--- src/rtl/hazard_pkg.sv ---
// Shared encodings for the load-use stall controller: forwarding selects, FSM states, select priority.
// Pure definitions: no latency, no flow control.
package hazard_pkg;

    localparam logic [1:0] FWD_RF    = 2'b00;
    localparam logic [1:0] FWD_EXMEM = 2'b01;
    localparam logic [1:0] FWD_MEMWB = 2'b10;
    localparam logic [1:0] FWD_WB    = 2'b11;

    typedef enum logic [1:0] {
        ST_RUN        = 2'b00,
        ST_LOAD_STALL = 2'b01,
        ST_MEM_WAIT   = 2'b10
    } state_e;

    // Youngest producer wins; a load in EX is never a forwarding source.
    function automatic logic [1:0] fwd_pick(input logic m_ex_alu, input logic m_mem, input logic m_wb);
        if (m_ex_alu)
            return FWD_EXMEM;
        else if (m_mem)
            return FWD_MEMWB;
        else if (m_wb)
            return FWD_WB;
        else
            return FWD_RF;
    endfunction

endpackage

--- src/rtl/load_use_stall_ctrl_if.sv ---
// ID/EX hazard bus: pipeline-stage register info in, stall/bubble/freeze/forward controls out.
// Combinational controls plus registered fwd_sel; the pipeline obeys freeze/stall, no handshake.
interface load_use_stall_ctrl_if #(
    parameter int NUM_SRC = 2,
    parameter int REG_AW  = 5
);
    logic [NUM_SRC*REG_AW-1:0] id_rs;
    logic [NUM_SRC-1:0]        id_rs_used;
    logic [REG_AW-1:0]         ex_rd;
    logic                      ex_reg_write;
    logic                      ex_is_load;
    logic [REG_AW-1:0]         mem_rd;
    logic                      mem_reg_write;
    logic [REG_AW-1:0]         wb_rd;
    logic                      wb_reg_write;
    logic                      dmem_busy;
    logic                      stall_front;
    logic                      bubble;
    logic                      freeze;
    logic [NUM_SRC*2-1:0]      fwd_sel;

    modport master (
        output id_rs, id_rs_used, ex_rd, ex_reg_write, ex_is_load,
               mem_rd, mem_reg_write, wb_rd, wb_reg_write, dmem_busy,
        input  stall_front, bubble, freeze, fwd_sel
    );

    modport slave (
        input  id_rs, id_rs_used, ex_rd, ex_reg_write, ex_is_load,
               mem_rd, mem_reg_write, wb_rd, wb_reg_write, dmem_busy,
        output stall_front, bubble, freeze, fwd_sel
    );
endinterface

--- src/rtl/load_use_stall_ctrl_src_match.sv ---
// Per-operand comparator of one ID source register against the EX/MEM/WB destinations.
// Purely combinational, zero latency, no flow control.
module src_match #(
    parameter int REG_AW = 5
) (
    input  logic [REG_AW-1:0] rs,
    input  logic              rs_used,
    input  logic [REG_AW-1:0] ex_rd,
    input  logic              ex_we,
    input  logic [REG_AW-1:0] mem_rd,
    input  logic              mem_we,
    input  logic [REG_AW-1:0] wb_rd,
    input  logic              wb_we,
    output logic              match_ex,
    output logic              match_mem,
    output logic              match_wb
);
    logic live;

    // x0 is hardwired zero, so it never depends on an in-flight write.
    assign live      = rs_used && (rs != '0);
    assign match_ex  = live && ex_we  && (ex_rd  == rs);
    assign match_mem = live && mem_we && (mem_rd == rs);
    assign match_wb  = live && wb_we  && (wb_rd  == rs);

endmodule

--- src/rtl/load_use_stall_ctrl.sv ---
// Load-use stall / freeze / forwarding controller beside ID/EX: stall_front, bubble, freeze same-cycle;
// fwd_sel registered, valid while the instruction sits in EX; dmem_busy freezes everything and holds all state.
module load_use_stall_ctrl
    import hazard_pkg::*;
#(
    parameter int NUM_SRC  = 2,
    parameter int REG_AW   = 5,
    parameter int LOAD_LAT = 1
) (
    input  logic                  clk,
    input  logic                  reset,
    load_use_stall_ctrl_if.slave  bus
);
    localparam logic [1:0] S_RUN        = ST_RUN;
    localparam logic [1:0] S_LOAD_STALL = ST_LOAD_STALL;
    localparam logic [1:0] S_MEM_WAIT   = ST_MEM_WAIT;
    localparam logic [1:0] CNT_INIT     = 2'(LOAD_LAT - 1);

    logic [NUM_SRC-1:0]   match_ex;
    logic [NUM_SRC-1:0]   match_mem;
    logic [NUM_SRC-1:0]   match_wb;

    logic [1:0]           state_q, state_d;
    logic [1:0]           cnt_q, cnt_d;
    logic                 ret_q, ret_d;
    logic [NUM_SRC*2-1:0] fwd_sel_q, fwd_sel_d;

    logic [1:0]           eff_state;
    logic                 load_hazard;
    logic                 stall;

    for (genvar i = 0; i < NUM_SRC; i++) begin : g_src
        src_match #(.REG_AW(REG_AW)) u_src_match (
            .rs        (bus.id_rs[i*REG_AW +: REG_AW]),
            .rs_used   (bus.id_rs_used[i]),
            .ex_rd     (bus.ex_rd),
            .ex_we     (bus.ex_reg_write),
            .mem_rd    (bus.mem_rd),
            .mem_we    (bus.mem_reg_write),
            .wb_rd     (bus.wb_rd),
            .wb_we     (bus.wb_reg_write),
            .match_ex  (match_ex[i]),
            .match_mem (match_mem[i]),
            .match_wb  (match_wb[i])
        );
    end

    assign load_hazard = bus.ex_is_load && (|match_ex);

    // MEM_WAIT only marks "frozen"; the first unfrozen cycle acts as the saved state.
    assign eff_state = (state_q == S_MEM_WAIT) ? (ret_q ? S_LOAD_STALL : S_RUN) : state_q;

    assign stall = !bus.dmem_busy &&
                   (((eff_state == S_RUN) && load_hazard) || (eff_state == S_LOAD_STALL));

    assign bus.freeze      = bus.dmem_busy;
    assign bus.stall_front = stall;
    assign bus.bubble      = stall;
    assign bus.fwd_sel     = fwd_sel_q;

    // cnt holds the bubbles still owed, counting the current LOAD_STALL cycle.
    always_comb begin
        state_d = state_q;
        cnt_d   = cnt_q;
        ret_d   = ret_q;
        if (bus.dmem_busy) begin
            if (state_q != S_MEM_WAIT) begin
                ret_d   = (state_q == S_LOAD_STALL);
                state_d = S_MEM_WAIT;
            end
        end else begin
            ret_d = 1'b0;
            case (eff_state)
                S_RUN: begin
                    state_d = S_RUN;
                    if (load_hazard && (CNT_INIT != 2'd0)) begin
                        state_d = S_LOAD_STALL;
                        cnt_d   = CNT_INIT;
                    end
                end
                S_LOAD_STALL: begin
                    if (cnt_q <= 2'd1) begin
                        state_d = S_RUN;
                        cnt_d   = 2'd0;
                    end else begin
                        state_d = S_LOAD_STALL;
                        cnt_d   = cnt_q - 2'd1;
                    end
                end
                default: begin
                    state_d = S_RUN;
                    cnt_d   = 2'd0;
                end
            endcase
        end
    end

    always_comb begin
        fwd_sel_d = fwd_sel_q;
        if (!bus.dmem_busy) begin
            if (stall) begin
                fwd_sel_d = '0;
            end else begin
                for (int i = 0; i < NUM_SRC; i++) begin
                    fwd_sel_d[i*2 +: 2] = fwd_pick(match_ex[i] && !bus.ex_is_load,
                                                   match_mem[i], match_wb[i]);
                end
            end
        end
    end

    always_ff @(posedge clk or negedge reset) begin
        if (!reset) begin
            state_q   <= S_RUN;
            cnt_q     <= 2'd0;
            ret_q     <= 1'b0;
            fwd_sel_q <= '0;
        end else begin
            state_q   <= state_d;
            cnt_q     <= cnt_d;
            ret_q     <= ret_d;
            fwd_sel_q <= fwd_sel_d;
        end
    end

endmodule

--- src/flat_wrapper.sv ---
// flat-port wrapper written by rule: the top's interface ports become plain ports
module load_use_stall_ctrl_flat import hazard_pkg::*;
#(
    parameter int NUM_SRC  = 2,
    parameter int REG_AW   = 5,
    parameter int LOAD_LAT = 1
)
  (clk, reset, bus_id_rs, bus_id_rs_used, bus_ex_rd, bus_ex_reg_write, bus_ex_is_load, bus_mem_rd, bus_mem_reg_write, bus_wb_rd, bus_wb_reg_write, bus_dmem_busy, bus_stall_front, bus_bubble, bus_freeze, bus_fwd_sel);
  load_use_stall_ctrl_if #(.NUM_SRC(NUM_SRC), .REG_AW(REG_AW)) bus_i ();
  input  logic clk;
  input  logic reset;
  input wire logic [$bits(bus_i.id_rs)-1:0] bus_id_rs;
  input wire logic [$bits(bus_i.id_rs_used)-1:0] bus_id_rs_used;
  input wire logic [$bits(bus_i.ex_rd)-1:0] bus_ex_rd;
  input wire logic [$bits(bus_i.ex_reg_write)-1:0] bus_ex_reg_write;
  input wire logic [$bits(bus_i.ex_is_load)-1:0] bus_ex_is_load;
  input wire logic [$bits(bus_i.mem_rd)-1:0] bus_mem_rd;
  input wire logic [$bits(bus_i.mem_reg_write)-1:0] bus_mem_reg_write;
  input wire logic [$bits(bus_i.wb_rd)-1:0] bus_wb_rd;
  input wire logic [$bits(bus_i.wb_reg_write)-1:0] bus_wb_reg_write;
  input wire logic [$bits(bus_i.dmem_busy)-1:0] bus_dmem_busy;
  output wire logic [$bits(bus_i.stall_front)-1:0] bus_stall_front;
  output wire logic [$bits(bus_i.bubble)-1:0] bus_bubble;
  output wire logic [$bits(bus_i.freeze)-1:0] bus_freeze;
  output wire logic [$bits(bus_i.fwd_sel)-1:0] bus_fwd_sel;
  assign bus_i.id_rs = bus_id_rs;
  assign bus_i.id_rs_used = bus_id_rs_used;
  assign bus_i.ex_rd = bus_ex_rd;
  assign bus_i.ex_reg_write = bus_ex_reg_write;
  assign bus_i.ex_is_load = bus_ex_is_load;
  assign bus_i.mem_rd = bus_mem_rd;
  assign bus_i.mem_reg_write = bus_mem_reg_write;
  assign bus_i.wb_rd = bus_wb_rd;
  assign bus_i.wb_reg_write = bus_wb_reg_write;
  assign bus_i.dmem_busy = bus_dmem_busy;
  assign bus_stall_front = bus_i.stall_front;
  assign bus_bubble = bus_i.bubble;
  assign bus_freeze = bus_i.freeze;
  assign bus_fwd_sel = bus_i.fwd_sel;
  load_use_stall_ctrl #(.NUM_SRC(NUM_SRC), .REG_AW(REG_AW), .LOAD_LAT(LOAD_LAT)) u_core (.clk(clk), .reset(reset), .bus(bus_i));
endmodule
--- config.mk ---
export PLATFORM = asap7
export DESIGN_NAME = load_use_stall_ctrl_flat
export DESIGN_NICKNAME = d
export VERILOG_FILES = /design/src/rtl/hazard_pkg.sv /design/src/rtl/load_use_stall_ctrl_if.sv /design/src/rtl/load_use_stall_ctrl_src_match.sv /design/src/rtl/load_use_stall_ctrl.sv /design/src/flat_wrapper.sv
export SDC_FILE = /design/constraint.sdc
export NUM_CORES = 1
export LEC_CHECK = 0
export BUFFER_PORTS_ARGS = -buffer_cell BUFx2_ASAP7_75t_R
export CORE_ASPECT_RATIO = 0.6
export CORE_MARGIN = 1
export CORE_UTILIZATION = 51
export CORNER = WC
export DETAILED_ROUTE_END_ITERATION = 8
export PLACE_DENSITY = 0.88
export SLEW_MARGIN = 20
export SYNTH_ARGS = -nofsm -noshare
export SYNTH_HDL_FRONTEND = slang
export SYNTH_SLANG_ARGS = --single-unit
--- constraint.sdc ---
# times in ps, capacitances in fF
create_clock -name clk -period 880 [get_ports clk]
set_clock_uncertainty 20 [all_clocks]
set_input_delay 176 -clock clk [delete_from_list [all_inputs] [get_ports clk]]
set_output_delay 176 -clock clk [all_outputs]
set_load 5 [all_outputs]
Yosys cells after proc, flatten, opt, wreduce, memory -nomap -nowiden
Index checks and enable logic that the tools add are counted.
{"block": "op_classes", "addsub": 1, "multipliers": 0, "n_div": 0, "magnitude_cmp": 1, "eq_ne": 11, "shifts": 0, "n_mux": 17, "bitwise": 2, "reduce_logical": 27}
{"operator": "$eq 5x5->1", "n": 6}
{"operator": "$mux 2", "n": 11}
{"operator": "$logic_and 1x1->1", "n": 19}
{"operator": "$reduce_bool 5->1", "n": 2}
{"operator": "$eq 2x1->1 const B", "n": 2}
{"operator": "$mux 1", "n": 4}
{"operator": "$mux 4", "n": 1}
{"operator": "$pmux 2 s2", "n": 1}
{"operator": "$eq 2x2->1 const B", "n": 1}
{"operator": "$le 2x1->1 const B", "n": 1}
{"operator": "$logic_not 1->1", "n": 2}
{"operator": "$logic_not 2->1", "n": 1}
{"operator": "$ne 2x1->1 const B", "n": 1}
{"operator": "$ne 2x2->1 const B", "n": 1}
{"operator": "$not 1->1", "n": 2}
{"operator": "$reduce_and 2->1", "n": 1}
{"operator": "$reduce_or 2->1", "n": 1}
{"operator": "$sub 2x1->2 const B", "n": 1}
{"operator": "$logic_or 1x1->1", "n": 1}
{"block": "totals", "reg_bits": 9, "latch_bits": 0, "mem_bits_rw": 0, "mem_bits_ro": 0, "inputBits": 34, "output_inout_bits": 7, "elab_cells": 63, "mem_count": 0}

Logic depth before layout (Yosys ltp)
Gate-level depths: netlist (run 1).
{"block": "depth", "depth_word": 10, "depth_mapped": 7, "mapped_depth_nobuf": 6}

Cells and area by module
A second synthesis (run 1) with hierarchy kept.
{"block": "hier_totals", "cells_unflattened": 109, "hier_area_um2": 14.361}
{"mod": "load_use_stall_ctrl", "instances": 1, "cells_each": 53, "area_each_um2": 7.217}
{"mod": "src_match", "instances": 2, "cells_each": 28, "area_each_um2": 3.572}

Least setup slack after synthesis (run 1)
No wires, ideal clock.
{"block": "synth_path", "kind": "in2out", "startpoint": "in bus_id_rs[9]", "endpoint": "out bus_stall_front", "arrival_ps": 495.3, "slack_ps": 188.7, "path_stages": 7, "path_buffers": 1, "cell_sequence": "OR5x1 > AND2x2 > AND4x2 > OA211x2 > NOR2x2 > NOR2x1 > BUFx2"}
{"block": "synth_between", "elab_chain_len": 9}
{"element": "start: declaration", "line_no": "flat_wrapper.sv:12", "text": "input wire logic [$bits(bus_i.id_rs)-1:0] bus_id_rs;"}
{"element": "$reduce_bool 5->1", "line_no": "load_use_stall_ctrl_src_match.sv:21", "text": "assign live = rs_used && (rs != '0);"}
{"element": "$logic_and 1x1->1", "line_no": "load_use_stall_ctrl_src_match.sv:21"}
{"element": "$logic_and 1x1->1", "line_no": "load_use_stall_ctrl_src_match.sv:22", "text": "assign match_ex = live && ex_we && (ex_rd == rs);"}
{"element": "$logic_and 1x1->1 (*)", "line_no": "load_use_stall_ctrl_src_match.sv:22"}
{"element": "$reduce_or 2->1 (*)", "line_no": "load_use_stall_ctrl.sv:48", "text": "assign load_hazard = bus.ex_is_load && (|match_ex);"}
{"element": "$logic_and 1x1->1 (*)", "line_no": "load_use_stall_ctrl.sv:48"}
{"element": "$logic_and 1x1->1 (*)", "line_no": "load_use_stall_ctrl.sv:54", "text": "(((eff_state == S_RUN) && load_hazard) || (eff_state == S_LOAD_STALL));"}
{"element": "$logic_or 1x1->1 (*)", "line_no": "load_use_stall_ctrl.sv:54"}
{"element": "$logic_and 1x1->1 (*)", "line_no": "load_use_stall_ctrl.sv:53", "text": "assign stall = !bus.dmem_busy &&"}
{"element": "end: declaration", "line_no": "flat_wrapper.sv:22", "text": "output wire logic [$bits(bus_i.stall_front)-1:0] bus_stall_front;"}
Every way passes the cells marked *; elsewhere a longest branch is shown, timed or not.

Worst setup path in the final report (run 1)
{"block": "layout_path", "startpoint": "in bus_id_rs[9]", "endpoint": "out bus_bubble"}
{"block": "layout_between", "elab_chain_len": 9}
{"element": "$reduce_bool 5->1", "line_no": "load_use_stall_ctrl_src_match.sv:21"}
{"element": "$logic_and 1x1->1", "line_no": "load_use_stall_ctrl_src_match.sv:21"}
{"element": "$logic_and 1x1->1", "line_no": "load_use_stall_ctrl_src_match.sv:22"}
{"element": "$logic_and 1x1->1 (*)", "line_no": "load_use_stall_ctrl_src_match.sv:22"}
{"element": "$reduce_or 2->1 (*)", "line_no": "load_use_stall_ctrl.sv:48"}
{"element": "$logic_and 1x1->1 (*)", "line_no": "load_use_stall_ctrl.sv:48"}
{"element": "$logic_and 1x1->1 (*)", "line_no": "load_use_stall_ctrl.sv:54"}
{"element": "$logic_or 1x1->1 (*)", "line_no": "load_use_stall_ctrl.sv:54"}
{"element": "$logic_and 1x1->1 (*)", "line_no": "load_use_stall_ctrl.sv:53"}
{"element": "end: declaration", "line_no": "flat_wrapper.sv:23", "text": "output wire logic [$bits(bus_i.bubble)-1:0] bus_bubble;"}
Marks and branches as above.

==> flow_metrics.py, run 1 <==
metrics = {
    "status": {
        "status": "complete, no violations",
    },
    "placed_design": {
        "gp_congestion": 0.535,
        "dpl.hpwl_um": 285,
        "io_buffers": 40,
        "dp_slack_ps": 164,
    },
    "grt": {
        "grt_max_degree": 16,
        "gr-usage-m4": 0.0398,
        "overflow": 0,
        "grt_busiest_layer": "M2",
        "m3_usage": 0.149,
        "track_usage": 0.0801,
        "m2_usage": 0.162,
        "grt_pass1_wl_um": 526,
        "grt_pass1_vias": 1215,
    },
    "power": {
        "p_comb_frac": 0.468,
        "pwr-share-seq": 0.250,
        "p_sw_uw": 8.21,
        "p_clk_frac": 0.281,
        "vdd_drop_max_v": 0.000366,
        "internal_power_uw": 15.7,
        "power.leakage_uw": 0.188,
        "switching_share": 0.341,
        "p_per_area_nw_per_um2": 1340,
    },
    "detailed_routing": {
        "initialDrtViolationCount": 27,
        "wl_um": 320,
        "vias": 1197,
        "wl_per_cell_um": 1.75,
        "drc": 0,
        "firstDrtPassIters": 2,
        "via_per_inst": 6.54,
        "ant_nets": 0,
    },
    "setup_path": {
        "crit_required_ps": 684,
        "worstRegToRegCells": 5,
        "cp_slowest_stage_delay_ps": 88,
        "crit_type": "input pin to primary output",
        "rrSetupSlack_ps": 539,
        "worstReg2RegEnd": "u_core.cnt_q[0]$_DFFE_PN0P_",
        "cpMostUsedCell": "BUFx2",
        "cp_max_fo": 6,
        "r2r_start": "u_core.state_q[0]$_DFFE_PN0P_",
        "path_cells": "BUFx2 > OR5x1 > AND2x2 > AND4x2 > OA211x2 > NOR2x2 > NOR2x1 > BUFx2",
        "slowest_stage": "OR5x1",
        "worst_setup_path_end_kind": "primary output",
        "critPathTopFamily": "simple AND/OR/NAND/NOR gates",
        "cp.buffers_inverters": 2,
        "startpoint_type": "input pin",
        "arrival_ps": 524,
    },
    "logic_synthesis": {
        "synth-main-ff-cell": "DFFASRHQNx1",
        "synth.avg_cell_area_sq_um": 0.130,
        "synth-seq-cells": 9,
        "synth.top_cell.area_share": 0.238,
        "yosys_warnings": 1,
        "syn_area_sq_um": 14.3,
        "synthCells": 110,
        "yosysSeqAreaShare": 0.238,
        "yosysTopAreaCell": "DFFASRHQNx1",
        "ys_types": 30,
        "synthTopCellsByArea": "DFFASRHQNx1, XNOR2x2, XOR2x2",
        "async_reset_ff_frac": 1.00,
    },
    "sta": {
        "fmax_mhz": 1390,
        "hold_violations": 0,
        "grt_setup_unrepaired": "false",
        "period_minus_slack_ps": 720,
        "worst_pin_slew_ps": 85.0,
        "slew_headroom": 0.734,
        "fin_hold_ws_ps": 75.0,
        "fin_tns_setup_ps": 0,
        "timing.final.crit_share": 0.819,
        "setup-violations-final": 0,
        "worst_slack_ps": 160,
        "report.final.slew_viol_count": 0,
    },
    "clocking": {
        "clock_path_buffers": 2,
        "h-tree-depth": 1,
        "cts_resized": 0,
        "cts_setup_buffers": 0,
        "cts_tree": "built",
        "clk_latency_ps": 57,
        "root_buffer": "BUFx2",
        "numCtsBuffers": 3,
        "cts.sinks": 9,
        "clk_pin_slew_worst_paths_ps": 26,
        "cts_hold_buf": 0,
    },
    "min_path": {
        "hold_class": "register to register",
        "whs_endpoint": "u_core.cnt_q[1]$_DFFE_PN0P_",
        "holdPathStages": 2,
        "hold_start": "u_core.cnt_q[1]$_DFFE_PN0P_",
    },
    "floorplan": {
        "core_sq_um": 25.7,
        "ioPinCount": 41,
        "design.die.area_sq_um": 54.0,
        "num_rows": 14,
        "fp.dieH_um": 6.11,
        "start_util": 0.558,
        "dieWidth_um": 8.85,
    },
    "run": {
        "maxCapViolCount": 0,
    },
    "layout": {
        "antenna_cells": 0,
        "final_common_cell": "BUFx2",
        "nFillCells": 149,
        "final_cell_mix": "BUFx2, XNOR2x2, INVx1",
        "drive_above_1_share": 0.555,
        "area_growth_pct": 25.7,
        "layout.nets": 190,
    },
}
synthesized netlist by cell type (all sizes together), types with 3 or more instances:
cell type / n
XNOR2: 20
NOR2: 6
XOR2: 5
NAND2: 8
OA21: 5
BUF: 7
AND4: 6
INV: 15
OR4: 3
DFFASRHQN: 9
AND2: 6
through the flow:
step                utilization  std cells  total power, uW  cell area [sq um]
floorplan                     -        118             13.7               14.7
global placement          0.690        179             17.2               17.7
detailed placement        0.690        179             17.4               17.7
CTS                       0.701        183             24.1               18.0
global route              0.701        183             25.0               18.0
finish                    0.701        183             24.1               18.0
per-layer routing:
layer,wire (um),part of all wire
M6,0,0
M7,0,0
M4,50,0.16
M5,27,0.084
M3,136,0.43
M2,105,0.33
worst max path at each step:
stage | slack, ps | start | depth (start not counted) | endpoint
floorplan | 189 | bus_id_rs[9] | 7 | bus_stall_front
global placement | 171 | bus_id_rs[9] | 8 | bus_stall_front
detailed placement | 164 | bus_id_rs[9] | 8 | bus_bubble
CTS | 162 | bus_id_rs[9] | 8 | bus_bubble
global route | 152 | bus_id_rs[9] | 8 | bus_bubble
finish | 160 | bus_id_rs[9] | 8 | bus_bubble
power by group through the flow:
stage | logic [uW] | registers, uW | clock network, uW
2_1_floorplan | 7.51 | 6.16 | 0
3_3_place_gp | 11.0 | 6.17 | 0
3_5_place_dp | 11.2 | 6.18 | 0
4_1_cts | 11.2 | 6.04 | 6.84
5_1_grt | 11.8 | 6.04 | 7.16
6_report | 11.3 | 6.03 | 6.78
worst register-to-register path: stages, from the launching register on:
cell	delay, ps
DFFASRHQNx1	107
INVx1	31
AND2x2	33
AO21x1	39
AND3x1	50
OA21x2	35
cell families after synthesis:
kind of cell,share of synthesized area
buffers and inverters,0.0935
XOR/XNOR,0.279
other,0.00305
flip-flops,0.238
AO/OA/AOI/OAI,0.140
AND/OR/NAND/NOR,0.246
final cells by class:
type                            instances  area (sq um)  share of cell area
Multi-Input combinational cell         78          9.55               0.530
Sequential cell                         9          3.41               0.189
Timing Repair Buffer                   40          2.92               0.162
Tap cell                               28         0.816              0.0453
Inverter                               15         0.656              0.0364
Tie cell                                9         0.394              0.0218
Clock buffer                            4         0.292              0.0162
state kept, by name (all words and copies together) (netlist names):
| register | count |
|---|---|
| u_core.bus.fwd_sel | 4 |
| u_core.cnt_q | 2 |
| u_core.state_q | 2 |
| u_core.ret_q | 1 |
(Power assumes the default switching activity.)
==> run 2: changes to the inputs <==
--- a/config.mk
+++ b/config.mk
@@ -8,10 +8,10 @@
 export BUFFER_PORTS_ARGS = -buffer_cell BUFx2_ASAP7_75t_R
 export CORE_ASPECT_RATIO = 0.6
 export CORE_MARGIN = 1
-export CORE_UTILIZATION = 51
+export CORE_UTILIZATION = 46
 export CORNER = WC
 export DETAILED_ROUTE_END_ITERATION = 8
-export PLACE_DENSITY = 0.88
+export PLACE_DENSITY = 0.84
 export SLEW_MARGIN = 20
 export SYNTH_ARGS = -nofsm -noshare
 export SYNTH_HDL_FRONTEND = slang
==> constraint.sdc (replaced) <==
# times in ps, capacitances in fF
create_clock -name clk -period 590 [get_ports clk]
set_clock_uncertainty 20 [all_clocks]
set_input_delay 118 -clock clk [delete_from_list [all_inputs] [get_ports clk]]
set_output_delay 118 -clock clk [all_outputs]
set_load 5 [all_outputs]
==> run 2 against run 1 <==
  * Combinational power is 51% higher
  * Sequential power is 49% higher
  * Die area is 7.8% higher
  * Clock power is 49% higher
  * Wire length increased by 2.2%
  * Via count up 0.42%
  * Clock-buffer cell count did not move
  * Utilization is 6.4 points lower
  * Critical path type unchanged
==> flow_metrics.py, run 2 (same netlist as run 1, synthesis figures left out) <==
metrics = {
    "setup_path": {
        "startpoint_type": "input pin",
        "rrSetupSlack_ps": 230,
        "cp.buffers_inverters": 2,
        "cpMostUsedCell": "BUFx2",
        "path_cells": "BUFx2 > OR5x1 > AND2x2 > AND4x1 > OA211x2 > NOR2x2 > NOR2x1 > BUFx2",
        "arrival_ps": 443,
        "cp_max_fo": 4,
        "worst_setup_path_end_kind": "primary output",
        "crit_type": "input pin to primary output",
        "crit_required_ps": 452,
        "slowest_stage": "OR5x1",
        "critPathTopFamily": "simple AND/OR/NAND/NOR gates",
        "cp_slowest_stage_delay_ps": 82,
    },
    "floorplan": {
        "ioPinCount": 41,
        "dieWidth_um": 9.21,
        "core_sq_um": 29.1,
        "num_rows": 15,
        "fp.dieH_um": 6.33,
        "design.die.area_sq_um": 58.2,
        "start_util": 0.493,
    },
    "layout": {
        "final_cell_mix": "BUFx2, XNOR2x2, INVx1",
        "antenna_cells": 0,
        "drive_above_1_share": 0.571,
        "nFillCells": 145,
        "layout.nets": 196,
        "area_growth_pct": 29.2,
        "largest_reg_flops": 4,
        "fin_area_sq_um": 18.5,
        "final_common_cell": "BUFx2",
        "fin_util": 0.637,
    },
    "detailed_routing": {
        "wl_um": 327,
        "firstDrtPassIters": 2,
        "ant_nets": 0,
        "initialDrtViolationCount": 5,
        "vias": 1202,
        "drc": 0,
        "via_per_inst": 6.29,
        "wl_per_cell_um": 1.71,
    },
    "clocking": {
        "numCtsBuffers": 3,
        "cts.sinks": 9,
        "clk_pin_slew_worst_paths_ps": 27,
        "cts_hold_buf": 0,
        "h-tree-depth": 1,
        "clock_path_buffers": 2,
        "root_buffer": "BUFx2",
        "cts_resized": 0,
        "cts_setup_buffers": 0,
        "cts_tree": "built",
        "clk_latency_ps": 57,
    },
    "status": {
        "status": "complete, no violations",
    },
    "grt": {
        "grt_pass1_vias": 1214,
        "track_usage": 0.0731,
        "overflow": 0,
        "grt_pass1_wl_um": 544,
        "grt_max_degree": 16,
    },
    "sta": {
        "setup-violations-final": 0,
        "timing.final.crit_share": 0.984,
        "fin_tns_setup_ps": 0,
        "period_minus_slack_ps": 580,
        "worst_slack_ps": 9.50,
        "fmax_mhz": 1720,
        "worst_pin_slew_ps": 86.0,
        "slew_headroom": 0.731,
        "report.final.slew_viol_count": 0,
        "hold_violations": 0,
        "grt_setup_unrepaired": "false",
    },
    "min_path": {
        "hold_class": "input pin to asynchronous set/reset pin",
    },
    "power": {
        "total_power_uw": 36.1,
        "p_per_area_nw_per_um2": 1950,
        "power.leakage_uw": 0.195,
        "vdd_drop_max_v": 0.000579,
    },
    "placed_design": {
        "io_buffers": 40,
        "placed_area_sq_um": 18.2,
        "dpl.hpwl_um": 291,
        "gp_congestion": 0.548,
        "dp_slack_ps": 10.8,
    },
    "run": {
        "maxCapViolCount": 0,
    },
}
run 2: cell count changes in the layout (fill, tap and decap cells not counted):
cell,delta
BUFx2,+6
run 2: power by group:
group | leakage [uW] | internal (uW) | total [uW] | switching, uW
sequential | 0.0174 | 8.78 | 9.00 | 0.199
combinational | 0.174 | 9.59 | 17.1 | 7.31
clock | 0.00377 | 5.32 | 10.1 | 4.73
total | 0.195 | 23.7 | 36.1 | 12.2
run 2: final timing paths:
kind | endpoint | startpoint | depth (start not counted)
worst max-delay path | bus_stall_front | bus_id_rs[0] | 8
worst min-delay path | u_core.cnt_q[0]$_DFFE_PN0P_ | reset | 1
worst max register to register | u_core.bus.fwd_sel[2]$_DFFE_PN0N_ | u_core.state_q[0]$_DFFE_PN0P_ | 6
worst min register to register | u_core.cnt_q[1]$_DFFE_PN0P_ | u_core.cnt_q[1]$_DFFE_PN0P_ | 2
max in group asynchronous | u_core.bus.fwd_sel[1]$_DFFE_PN0N_ | reset | 1
min in group clk | u_core.state_q[1]$_DFFE_PN0P_ | bus_dmem_busy | 1
run 2: worst reg2reg max path, delay by kind of cell, from the launching register on:
kind	cells	stage delay [ps]
AO/OA/AOI/OAI	2	87
buffers and inverters	2	65
AND/OR/NAND/NOR	2	58
flip-flops	1	102
run 2: stage by stage:
step / hold slack [ps] / std cells
after floorplan: 69.8 / 118
after global placement: 75.0 / 187
after detailed placement: 75.6 / 187
after CTS: 37.5 / 191
after global routing: 33.8 / 191
final: 36.9 / 191
run 2: area by class of cell:
| class | instances | area (sq um) | area share |
|---|---|---|---|
| multi-input cells | 78 | 9.55 | 0.515 |
| well taps | 30 | 0.875 | 0.0472 |
| inverters | 15 | 0.656 | 0.0354 |
| clock buffers | 4 | 0.292 | 0.0157 |
| flip-flops and latches | 9 | 3.41 | 0.184 |
| tie cells | 9 | 0.394 | 0.0212 |
| repair buffers | 46 | 3.35 | 0.181 |
run 2: routing by layer:
layer / global-route usage / vias to the layer above / wire length, um
M3: 0.131 / 90 / 145
M7: 0 / - / 0
M6: 0 / 0 / 0
M1: - / 461 / -
M5: 0.0421 / 0 / 28
M4: 0.0256 / 36 / 37
M2: 0.162 / 615 / 117
